### src/rtl/ps2_key_decoder.sv
// ps2_key_decoder
// Turns the PS/2 set-2 scancode byte stream into key events.
// Prefix bytes E0 (extended) and F0 (break) are folded into a single event on
// the final byte of a sequence. The Pause sequence (E1 plus PAUSE_LEN bytes) is
// reported as one make of code E1. A partial sequence is abandoned after
// TIMEOUT idle cycles or on a receiver error.
//
// Optional feature: define KEY_REPEAT_FILTER_EN to suppress typematic repeats.
// A held-key register then remembers the last make, and identical makes are
// dropped until the matching break arrives. Pause is never filtered because it
// has no break code that could release it.
module ps2_key_decoder #(
  parameter logic [15:0] TIMEOUT   = 16'd50000,
  parameter logic [2:0]  PAUSE_LEN = 3'd7
) (
  input  logic       clk,
  input  logic       reset,
  input  logic [7:0] rx_data,
  input  logic       rx_valid,
  input  logic       rx_error,
  output logic [7:0] keycode,
  output logic       key_make,
  output logic       key_ext,
  output logic       key_valid
);

  localparam logic [7:0] BYTE_E0 = 8'hE0;
  localparam logic [7:0] BYTE_E1 = 8'hE1;
  localparam logic [7:0] BYTE_F0 = 8'hF0;

  typedef enum logic [2:0] {
    IDLE    = 3'd0,
    EXT     = 3'd1,
    BRK     = 3'd2,
    EXT_BRK = 3'd3,
    PAUSE   = 3'd4
  } state_t;

  state_t      r_state;
  state_t      w_state_next;
  state_t      w_eff_state;
  logic [15:0] r_tmo;
  logic [15:0] w_tmo_next;
  logic [2:0]  r_skip;
  logic [2:0]  w_skip_next;

  logic        w_is_prefix;
  logic        w_ignore;
  logic        w_restart;

  logic        w_evt;
  logic [7:0]  w_evt_code;
  logic        w_evt_make;
  logic        w_evt_ext;
  logic        w_report;

  // Byte classification and the effective state used to interpret this byte.
  // An unexpected prefix mid-sequence drops the partial sequence and the byte
  // is then handled exactly as if the machine had been idle.
  always_comb begin
    w_is_prefix = (rx_data == BYTE_E0) || (rx_data == BYTE_E1) ||
                  (rx_data == BYTE_F0);
    w_ignore    = (rx_data == 8'h00) || (rx_data == 8'hAA) ||
                  (rx_data == 8'hEE) || (rx_data == 8'hFA) ||
                  (rx_data == 8'hFC) || (rx_data == 8'hFE) ||
                  (rx_data == 8'hFF);
    w_restart   = w_is_prefix &&
                  (((r_state == EXT) && (rx_data != BYTE_F0)) ||
                   (r_state == BRK) || (r_state == EXT_BRK));
    w_eff_state = w_restart ? IDLE : r_state;
  end

  // Next-state, counter and event decode. Error beats a valid byte, and a
  // valid byte beats the timeout that would expire in the same cycle.
  always_comb begin
    w_state_next = r_state;
    w_skip_next  = r_skip;
    w_tmo_next   = (r_state == IDLE) ? 16'd0 : (r_tmo + 16'd1);
    w_evt        = 1'b0;
    w_evt_code   = rx_data;
    w_evt_make   = 1'b1;
    w_evt_ext    = 1'b0;

    if (rx_error) begin
      w_state_next = IDLE;
      w_skip_next  = 3'd0;
      w_tmo_next   = 16'd0;
    end else if (rx_valid) begin
      w_tmo_next   = 16'd0;
      w_state_next = IDLE;
      case (w_eff_state)
        IDLE: begin
          if (rx_data == BYTE_E0) begin
            w_state_next = EXT;
          end else if (rx_data == BYTE_F0) begin
            w_state_next = BRK;
          end else if (rx_data == BYTE_E1) begin
            w_state_next = PAUSE;
            w_skip_next  = PAUSE_LEN;
          end else if (!w_ignore) begin
            w_evt = 1'b1;
          end
        end
        EXT: begin
          if (rx_data == BYTE_F0) begin
            w_state_next = EXT_BRK;
          end else begin
            w_evt     = 1'b1;
            w_evt_ext = 1'b1;
          end
        end
        BRK: begin
          w_evt      = 1'b1;
          w_evt_make = 1'b0;
        end
        EXT_BRK: begin
          w_evt      = 1'b1;
          w_evt_make = 1'b0;
          w_evt_ext  = 1'b1;
        end
        PAUSE: begin
          // The last swallowed byte produces the single Pause event.
          if (r_skip <= 3'd1) begin
            w_evt       = 1'b1;
            w_evt_code  = BYTE_E1;
            w_skip_next = 3'd0;
          end else begin
            w_skip_next  = r_skip - 3'd1;
            w_state_next = PAUSE;
          end
        end
        default: begin
          w_state_next = IDLE;
        end
      endcase
    end else if ((r_state != IDLE) && (r_tmo == (TIMEOUT - 16'd1))) begin
      w_state_next = IDLE;
      w_skip_next  = 3'd0;
      w_tmo_next   = 16'd0;
    end
  end

`ifdef KEY_REPEAT_FILTER_EN
  logic [7:0] r_held_code;
  logic       r_held_ext;
  logic       r_held_valid;
  logic       w_held_hit;
  logic       w_filterable;

  // Decide whether a decoded event is a typematic repeat of the held key.
  always_comb begin
    w_filterable = (w_evt_code != BYTE_E1);
    w_held_hit   = r_held_valid && (r_held_code == w_evt_code) &&
                   (r_held_ext == w_evt_ext);
    w_report     = w_evt && !(w_filterable && w_evt_make && w_held_hit);
  end

  // Track the currently held key: load on a fresh make, release on its break.
  always_ff @(posedge clk) begin
    if (reset) begin
      r_held_code  <= 8'h00;
      r_held_ext   <= 1'b0;
      r_held_valid <= 1'b0;
    end else if (w_evt && w_filterable) begin
      if (w_evt_make && !w_held_hit) begin
        r_held_code  <= w_evt_code;
        r_held_ext   <= w_evt_ext;
        r_held_valid <= 1'b1;
      end else if (!w_evt_make && w_held_hit) begin
        r_held_valid <= 1'b0;
      end
    end
  end
`else
  // Every decoded event is reported, typematic repeats included.
  assign w_report = w_evt;
`endif

  // State and counter registers.
  always_ff @(posedge clk) begin
    if (reset) begin
      r_state <= IDLE;
      r_tmo   <= 16'd0;
      r_skip  <= 3'd0;
    end else begin
      r_state <= w_state_next;
      r_tmo   <= w_tmo_next;
      r_skip  <= w_skip_next;
    end
  end

  // Registered event outputs: fields hold until the next reported event.
  always_ff @(posedge clk) begin
    if (reset) begin
      keycode   <= 8'h00;
      key_make  <= 1'b0;
      key_ext   <= 1'b0;
      key_valid <= 1'b0;
    end else begin
      key_valid <= w_report;
      if (w_report) begin
        keycode  <= w_evt_code;
        key_make <= w_evt_make;
        key_ext  <= w_evt_ext;
      end
    end
  end

endmodule

### config.mk
export PLATFORM = asap7
export DESIGN_NAME = ps2_key_decoder
export DESIGN_NICKNAME = d
export VERILOG_FILES = /design/src/rtl/ps2_key_decoder.sv
export SDC_FILE = /design/constraint.sdc
export NUM_CORES = 1
export LEC_CHECK = 0
export ABC_AREA = 1
export BUFFER_PORTS_ARGS = -buffer_cell BUFx2_ASAP7_75t_R
export CAP_MARGIN = 15
export CORE_UTILIZATION = 55
export CORNER = BC
export DETAILED_ROUTE_END_ITERATION = 8
export PLACE_DENSITY = 0.76
export REMOVE_ABC_BUFFERS = 1
export SLEW_MARGIN = 20
export SYNTH_ARGS = -nofsm -noshare
export SYNTH_HDL_FRONTEND = slang
export SYNTH_SLANG_ARGS = --single-unit
export TNS_END_PERCENT = 30
### constraint.sdc
# times in ps, capacitances in fF
create_clock -name clk -period 305 [get_ports clk]
set_input_delay 0 -clock clk [delete_from_list [all_inputs] [get_ports clk]]
set_output_delay 0 -clock clk [all_outputs]
set_load 5 [all_outputs]
==> results.md, run 1 <==
Yosys:
- The number of synthesized register bits is 33.
- The cell with the most instances after synthesis is INVx1.
- The synthesized netlist occupies a cell area of ~32 µm².
- In this run, distinct cell masters in the synthesized netlist total 27.
- The cell count after synthesis came out at between 200 and 300.
- The average size of a mapped cell is between 0.1 and 0.15 µm².
- The most used flip-flop cell after synthesis is DFFHQNx1.
- The share of synthesized area in the top cell type comes to 0.305.
- Counting instances in the post-synthesis netlist gives the leading cell types as 49 x INVx1, 38 x NAND2x1, 33 x DFFHQNx1.
- Ranked by total cell area, the synthesized netlist is headed by DFFHQNx1 31%, NAND2x1 11%, AOI21x1 9.3%.
- Of the synthesized area, sequential elements account for 0.305.
- The cell type with the highest aggregate area in the netlist is DFFHQNx1.
- Of all flip-flops after synthesis, the portion carrying an async set or reset was 0.
- The total of warnings raised by yosys is 1.

Layout:
- The repair_antennas step left the layout with diodes totalling 0.
- The count of fill cells added during filler insertion is 300.
- The relative area change from synthesis to final layout is 15.1%.
- The final design utilization is 0.663.
- The number of nets in the layout is 328.
- The ratio of cells with drive above 1 in the final layout is 0.271.

Drt:
- Across all layers, the routed design uses 2202 vias.
- The detailed router put a total of 212 µm of wire on M2.
- The detailed-routing iteration count for the pre-antenna-repair pass is 3.
- Summed over all nets, wire length on M4 after detailed routing comes to between 40 and 50 µm.
- After the first detailed-routing iteration, the DRC count stood at 33.
- The total DRC errors in the routed layout is 0.
- The detail-routed net length per standard cell is roughly 1.4 µm.
- The routed design uses ~240 µm of M3 wire.
- In the routed layout, each cell is associated on average with a via count of around 5.9.
- The post-detailed-route count of antenna-violating nets is 0.
- The total wire length is 511 µm.

Clocking:
- In this run, CTS created clock tree buffers numbering 5.
- For this design, the sink count on the clock tree is 33.
- The number of levels the H-tree was split into is 2.
- Post-CTS timing repair inserted 0 buffers for setup.
- The later pin in the worst-skew pair is clocked with a latency of about 38 ps.
- TritonCTS built the clock tree.
- The number of hold buffers added after cts is 20.
- The deepest clock path buffer count is 2.
- The post-cts repair resize count is 0.
- The tree is rooted in a BUFx2.
- The clock transition at the registers of the reported paths is 24 ps.

Hold path:
- Along the worst hold path, the cell count comes to 5.
- The worst-case hold path end point is r_state[1].
- The start point of the worst min-delay path is rx_valid.
- The tightest min-delay check is of the input port to flop type.

Global routing:
- The first global-routing pass estimated 896 µm of wire.
- The number of global-route vias before repair is 2064.
- The global-route usage over all layers is 0.0771.
- The maximum number of pins on one net before global-route repair is 12.
- The leftover overflow at the end of global routing is 0.

STA:
- For the final database, setup skew stands at around 2.7 ps.
- At the pin with the least slew margin, the transition time is 83.2 ps.
- The final count of pins violating max slew is 0.
- The total count of hold-check failures in the final report is 0.
- Measured against its own limit, the worst slew margin works out to 0.740.
- The final period utilization is 0.787.
- Setup repair after global routing left no endpoint under its margin.
- The post-route worst hold slack is approximately 2.8 ps.
- Setup violations remaining at the end of the flow were counted as 0.
- The post-route minimum period is between 200 and 250 ps.
- Adding up every negative setup slack in the final design gives 0 ps.
- Static timing analysis puts the maximum clock frequency at 4170 MHz.

Placement:
- Port buffering added 22 buffers.
- The congestion estimate from routability-driven global placement came to 0.521.
- The detailed-placement wirelength estimate is about 400 µm.

Critical path:
- The biggest fanout along the worst timing path is 11.
- The cell depth of the worst flop-to-flop path is 8.
- Setup slack on the worst reg-to-reg path comes out at about 65 ps.
- The arrival time at the worst endpoint is roughly 270 ps.
- Among cell families on the critical path, the largest total delay comes from compound AO/OA/AOI/OAI gates.
- Traced cell by cell, the critical path runs through INVx1 > NOR2x1 > INVx1 > OAI21x1 > AOI21x1 > AOI21x1 > AO21x2 > NOR2x2.
- The cell type of the slowest stage on the worst timing path is DFFHQNx1.
- The type of the worst setup path is flop to flop.
- The largest single stage delay on the critical path is a little under 60 ps.
- The worst setup path is captured at a flop.
- The number of buffers and inverters on the critical path is 2.
- Data on the critical path is required at its endpoint by between 300 and 400 ps.
- The startpoint of the worst-slack reg-to-reg timing path is r_state[2].
- The capture point of the worst reg-to-reg path is keycode[4].
- The launching element type of the critical path is a flop.

Floorplan:
- The die extent in y is 9.57 µm.
- The floorplan die area is about 92 µm².
- The top-level I/O count is 23.
- The placement row count is 27.
- The area of the core region is between 50 and 60 µm².
- The die is roughly 9.6 µm wide.
- The initial utilization of the core area, before any placement, comes to 0.576.

Power and ir drop:
- For this design the ratio of total power to cell area is 8500 nW/µm².
- Total power for the finished layout comes to 0.309 mW.
- The static leakage is approximately 22 nW.
- Across the VDD grid, the largest voltage drop is between 1.5 and 2 mV.

Outcome:
- The flow ran to the end, and the final reports show no timing, DRC or antenna violations.

Flow run:
- The count of maximum capacitance violations is 0.
[placed cells by master, fill, tap and decap left out, types with 9 or more instances in the layout]
| cell | instances |
|---|---|
| AND2x2 | 9 |
| AND3x1 | 16 |
| AO21x1 | 11 |
| AOI21x1 | 25 |
| BUFx2 | 48 |
| DFFHQNx1 | 33 |
| INVx1 | 49 |
| NAND2x1 | 38 |
| NOR2x1 | 29 |
| OAI21x1 | 12 |
[metrics by stage]
step	cells	setup WS [ps]	area [µm²]
after floorplan	266	68.1	30.9
after global placement	343	67.9	34.2
after detailed placement	343	64.5	34.2
after CTS	371	66.1	36.3
after global routing	371	56.2	36.3
final	371	64.9	36.3
[final cells by class]
type	count	area [µm²]	area share
tap	54	1.57	0.0434
sequential	33	9.62	0.265
inverter	52	2.35	0.0647
multi-input combinational	181	19.0	0.523
clock buffer	7	0.554	0.0153
timing repair buffer	43	3.15	0.0868
clock inverter	1	0.0729	0.00201
[report_power, final]
group,internal [mW],switching [mW]
Clock,0.0359,0.0580
Sequential,0.165,0.000940
Combinational,0.0176,0.0309
[worst reg2reg max path: cells and delay by family, from the launching register on]
family	cells	stage delay, ps
AOI/OAI and AO/OA	4	103
DFF	1	59
buffers and inverters	2	46
and+or+nand+nor	2	25
[sequential cells by signal, indices dropped and copies added, names as in the netlist]
name / cells
r_tmo: 16
keycode: 8
r_skip: 3
r_state: 3
key_ext: 1
key_make: 1
key_valid: 1
[cells by family (layout without fill, tap and decap cells)]
logic type      Yosys count  after routing  synth area share
xor+xnor                  3              3            0.0153
compound gates           54             54             0.190
buf+inv                  57            103            0.0930
simple gates            124            124             0.397
flops                    33             33             0.305
[routing by layer]
metal	share of wire	vias to the layer above	global-route usage
M1	-	942	-
M2	0.41	1160	0.180
M3	0.47	84	0.146
M4	0.082	16	0.0262
M5	0.029	0	0.0235
M6	0	0	0
M7	0	-	0
[worst max-delay path by stage]
stage	cells past startpoint	slack, ps	end	startpoint
after floorplan	9	68	r_tmo[14]	r_state[2]
after global placement	8	68	keycode[4]	r_state[2]
after detailed placement	8	65	keycode[4]	r_state[2]
after CTS	8	66	keycode[4]	r_state[2]
after global routing	8	56	keycode[4]	r_state[2]
final	8	65	keycode[4]	r_state[2]
(Power assumes the default switching activity.)
==> run 2: changes to the inputs <==
==> constraint.sdc (replaced) <==
# times in ps, capacitances in fF
create_clock -name clk -period 250 [get_ports clk]
set_input_delay 0 -clock clk [delete_from_list [all_inputs] [get_ports clk]]
set_output_delay 0 -clock clk [all_outputs]
set_load 5 [all_outputs]
==> run 2 against run 1 <==
Compared with the run above:
- cell count rose by 0.81%
- first-iteration DRC count down 9.1%
- sequential share of layout area is 0.19 points lower
- routed wire length decreased by 1.6%
- critical path type unchanged
- largest power group unchanged
==> results.md, run 2 (synthesized netlist as in run 1, its figures left out) <==
Outcome:
- The run finished with clean final reports.

STA:
- For the final routed database, the setup TNS stands at 0 ps.
- The worst pin sits at a relative slew slack of 0.788.
- In the finished design, the share of the clock period the worst path needs comes to 0.919.
- Setup violations remaining at the end of the flow were counted as 0.
- Setup repair after global routing left no endpoint under its margin.
- The smallest clock period supported by the final layout is computed as 230 ps.
- For the final database, setup skew stands at ~3.5 ps.
- Timing would allow up to around 4400 MHz.
- The final count of pins violating max slew is 0.
- The measured slew at the worst slew-check pin is between 60 and 70 ps.
- The total count of hold-check failures in the final report is 0.

Layout:
- After filler insertion, the fill cell instance count of the layout stands at 314.
- The register ranked first by flip-flop count is r_tmo.
- Leaving out fill and tap cells, the most frequent cells in the layout are 49 x INVx1, 48 x BUFx2, 38 x NAND2x1.
- The largest registers in the layout are r_tmo (16), keycode (8).
- At the end of the flow, the number of nets in the layout was between 300 and 400.
- In the final layout, the share of cells above drive strength 1 is 0.278.
- The commonest non-fill, non-tap cell in the layout is INVx1.
- The repair_antennas step left the layout with diodes totalling 0.
- The flip-flop count of the largest register after layout is 16.
- The non-filler instance count after layout is around 370.
- The final design utilization is 0.668.
- The relative area change from synthesis to final layout is 16.0%.

Drt:
- The detail-routed net length per standard cell is around 1.3 µm.
- The routed design uses between 200 and 250 µm of M3 wire.
- After detailed routing, the wire length on M2 is 223 µm.
- The routed design has about 500 µm of wire.
- For this block, the initial DRC count from the detailed router was 30.
- The routed length on M4 is around 34 µm.
- The detailed-routing iteration count for the pre-antenna-repair pass is 4.
- In the routed layout, each cell is associated on average with a via count of ~6.
- The post-detailed-route count of antenna-violating nets is 0.
- The total number of vias is ~2200.
- The total DRC errors in the routed layout is 0.

Clocking:
- The tree built by TritonCTS fans out to 33 sinks.
- The longest clock path from root to sink contains 2 buffers.
- Clock latency on the worst-skew pair, taken at its later pin, is around 38 ps.
- Post-CTS timing repair inserted 0 buffers for setup.
- Buffers inserted during clock tree synthesis total 5.
- TritonCTS built the clock tree.
- After clock tree synthesis, the clock-pin slew on the worst setup and hold paths is about 22 ps.
- The root buffer cell chosen for the clock tree is BUFx2.
- The number of levels the H-tree was split into is 2.

Critical path:
- The critical path goes through NAND2x1 > NOR2x1 > INVx1 > OAI21x1 > AOI21x1 > AOI21x1 > BUFx3 > NAND2x1 > AOI21x1 > BUFx2.
- The worst register-to-register path ends at keycode[1].
- The timing startpoint of the critical path is r_state[0].
- The critical path required time is about 290 ps.
- The arrival time at the worst endpoint is roughly 270 ps.
- For this run, the slowest stage of the critical path takes about 51 ps.
- The most numerous cell type found on the critical path is AOI21x1.
- The cell type of the slowest stage on the worst timing path is DFFHQNx1.
- The type of the worst setup path is flop to flop.
- Along the worst path, the maximum fanout reaches 8.
- The launching element type of the critical path is a flop.
- The startpoint of the worst-slack reg-to-reg timing path is r_state[0].
- The worst setup slack for register-to-register paths is just over 20 ps.
- The endpoint kind of the worst setup timing path is a flop.
- The cell depth of the worst flop-to-flop path is 10.

Global routing:
- The wire length of the first global-routing pass is between 800 and 900 µm.
- For this run, the total global-route usage over all layers was measured as 0.0741.
- Entering global routing, the biggest net connects 12 pins.
- After global routing the overflow that remains totals 0.
- The number of global-route vias before repair is roughly 2100.

Floorplan:
- The area of the core region is 54.7 µm².
- The floorplan die width is approximately 9.6 µm.
- In this run the vertical extent of the chip is approximately 9.6 µm.
- The die covers roughly 92 µm².
- The placement row count is 27.
- 23 I/O pins were placed.
- The initial utilization of the core area, before any placement, comes to 0.576.

Hold path:
- The number of instances on the worst hold path is 5.
- The worst hold path terminates at r_state[1].
- The start point of the worst min-delay path is rx_valid.
- The min-delay analysis places its worst path in the category input port to flop.

Placement:
- The number of placed cells counting well taps is 346.
- Buffers placed on the I/O ports in this run total 22.
- Routability-driven placement finished with a final weighted congestion of ~0.53.
- The detailed-placement wirelength estimate is roughly 390 µm.

Power and ir drop:
- Summed over all cells, the static leakage comes to 22.5 nW.
- Total power for the finished layout comes to ~0.38 mW.
- The worst voltage drop across the vdd grid is roughly 2.7 mV.
- Power spread over the standard cell area amounts to 10300 nW/µm².

Flow run:
- The tool flagged a number of max-cap violations equal to 0.
==> run 2: cell count changes in the layout (fill, tap and decap cells not counted), sizes merged <==
cell,delta
BUF,+3
==> run 2: cell type report <==
| cell class | instances | area [µm²] | area share |
|---|---|---|---|
| multi-input combinational | 181 | 19.0 | 0.519 |
| sequential | 33 | 9.62 | 0.263 |
| clock buffer | 7 | 0.554 | 0.0152 |
| inverter | 52 | 2.35 | 0.0642 |
| clock inverter | 1 | 0.0729 | 0.00199 |
| tap | 54 | 1.57 | 0.0431 |
| timing repair buffer | 46 | 3.41 | 0.0933 |
==> run 2: layer usage <==
metal / vias to the layer above / global-route usage / part of all wire
M1: 948 / - / -
M2: 1164 / 0.171 / 0.44
M3: 72 / 0.143 / 0.46
M4: 15 / 0.0239 / 0.068
M5: 0 / 0.0235 / 0.024
M6: 0 / 0 / 0
M7: - / 0 / 0
==> run 2: repair_timing <==
action / 4_1_cts / 5_1_grt
gates resized for setup: 0 / 0
hold buffers: 20 / 0
endpoints found under the hold margin: 17 / 0
==> run 2: worst max-delay path by stage <==
stage                       to  slack [ps]  cells after the start
floorplan            r_tmo[14]          13                      9
global placement     r_tmo[14]          25                     12
detailed placement   r_tmo[14]          23                     12
CTS                 keycode[1]          21                     10
global route        keycode[1]          11                     10
finish              keycode[1]          20                     10
==> run 2: where the power goes <==
group,switching (mW),total (mW),internal [mW]
clock network,0.0691,0.113,0.0437
registers,0.00117,0.203,0.202
logic,0.0380,0.0599,0.0218
==> run 2: through the flow <==
step	instance area (µm²)	setup WS (ps)	hold WS [ps]
detailed placement	34.5	22.5	22.3
CTS	36.6	20.6	0.756
floorplan	30.9	13.1	-5.27
finish	36.6	20.3	2.76
global route	36.6	10.7	1.66
global placement	34.5	25.2	22.5
==> run 2: critical path: cells and delay by family (launching register included) <==
kind            cells  cell delay [ps]
buf+inv             3               59
flops               1               51
compound gates      4               69
simple gates        3               50
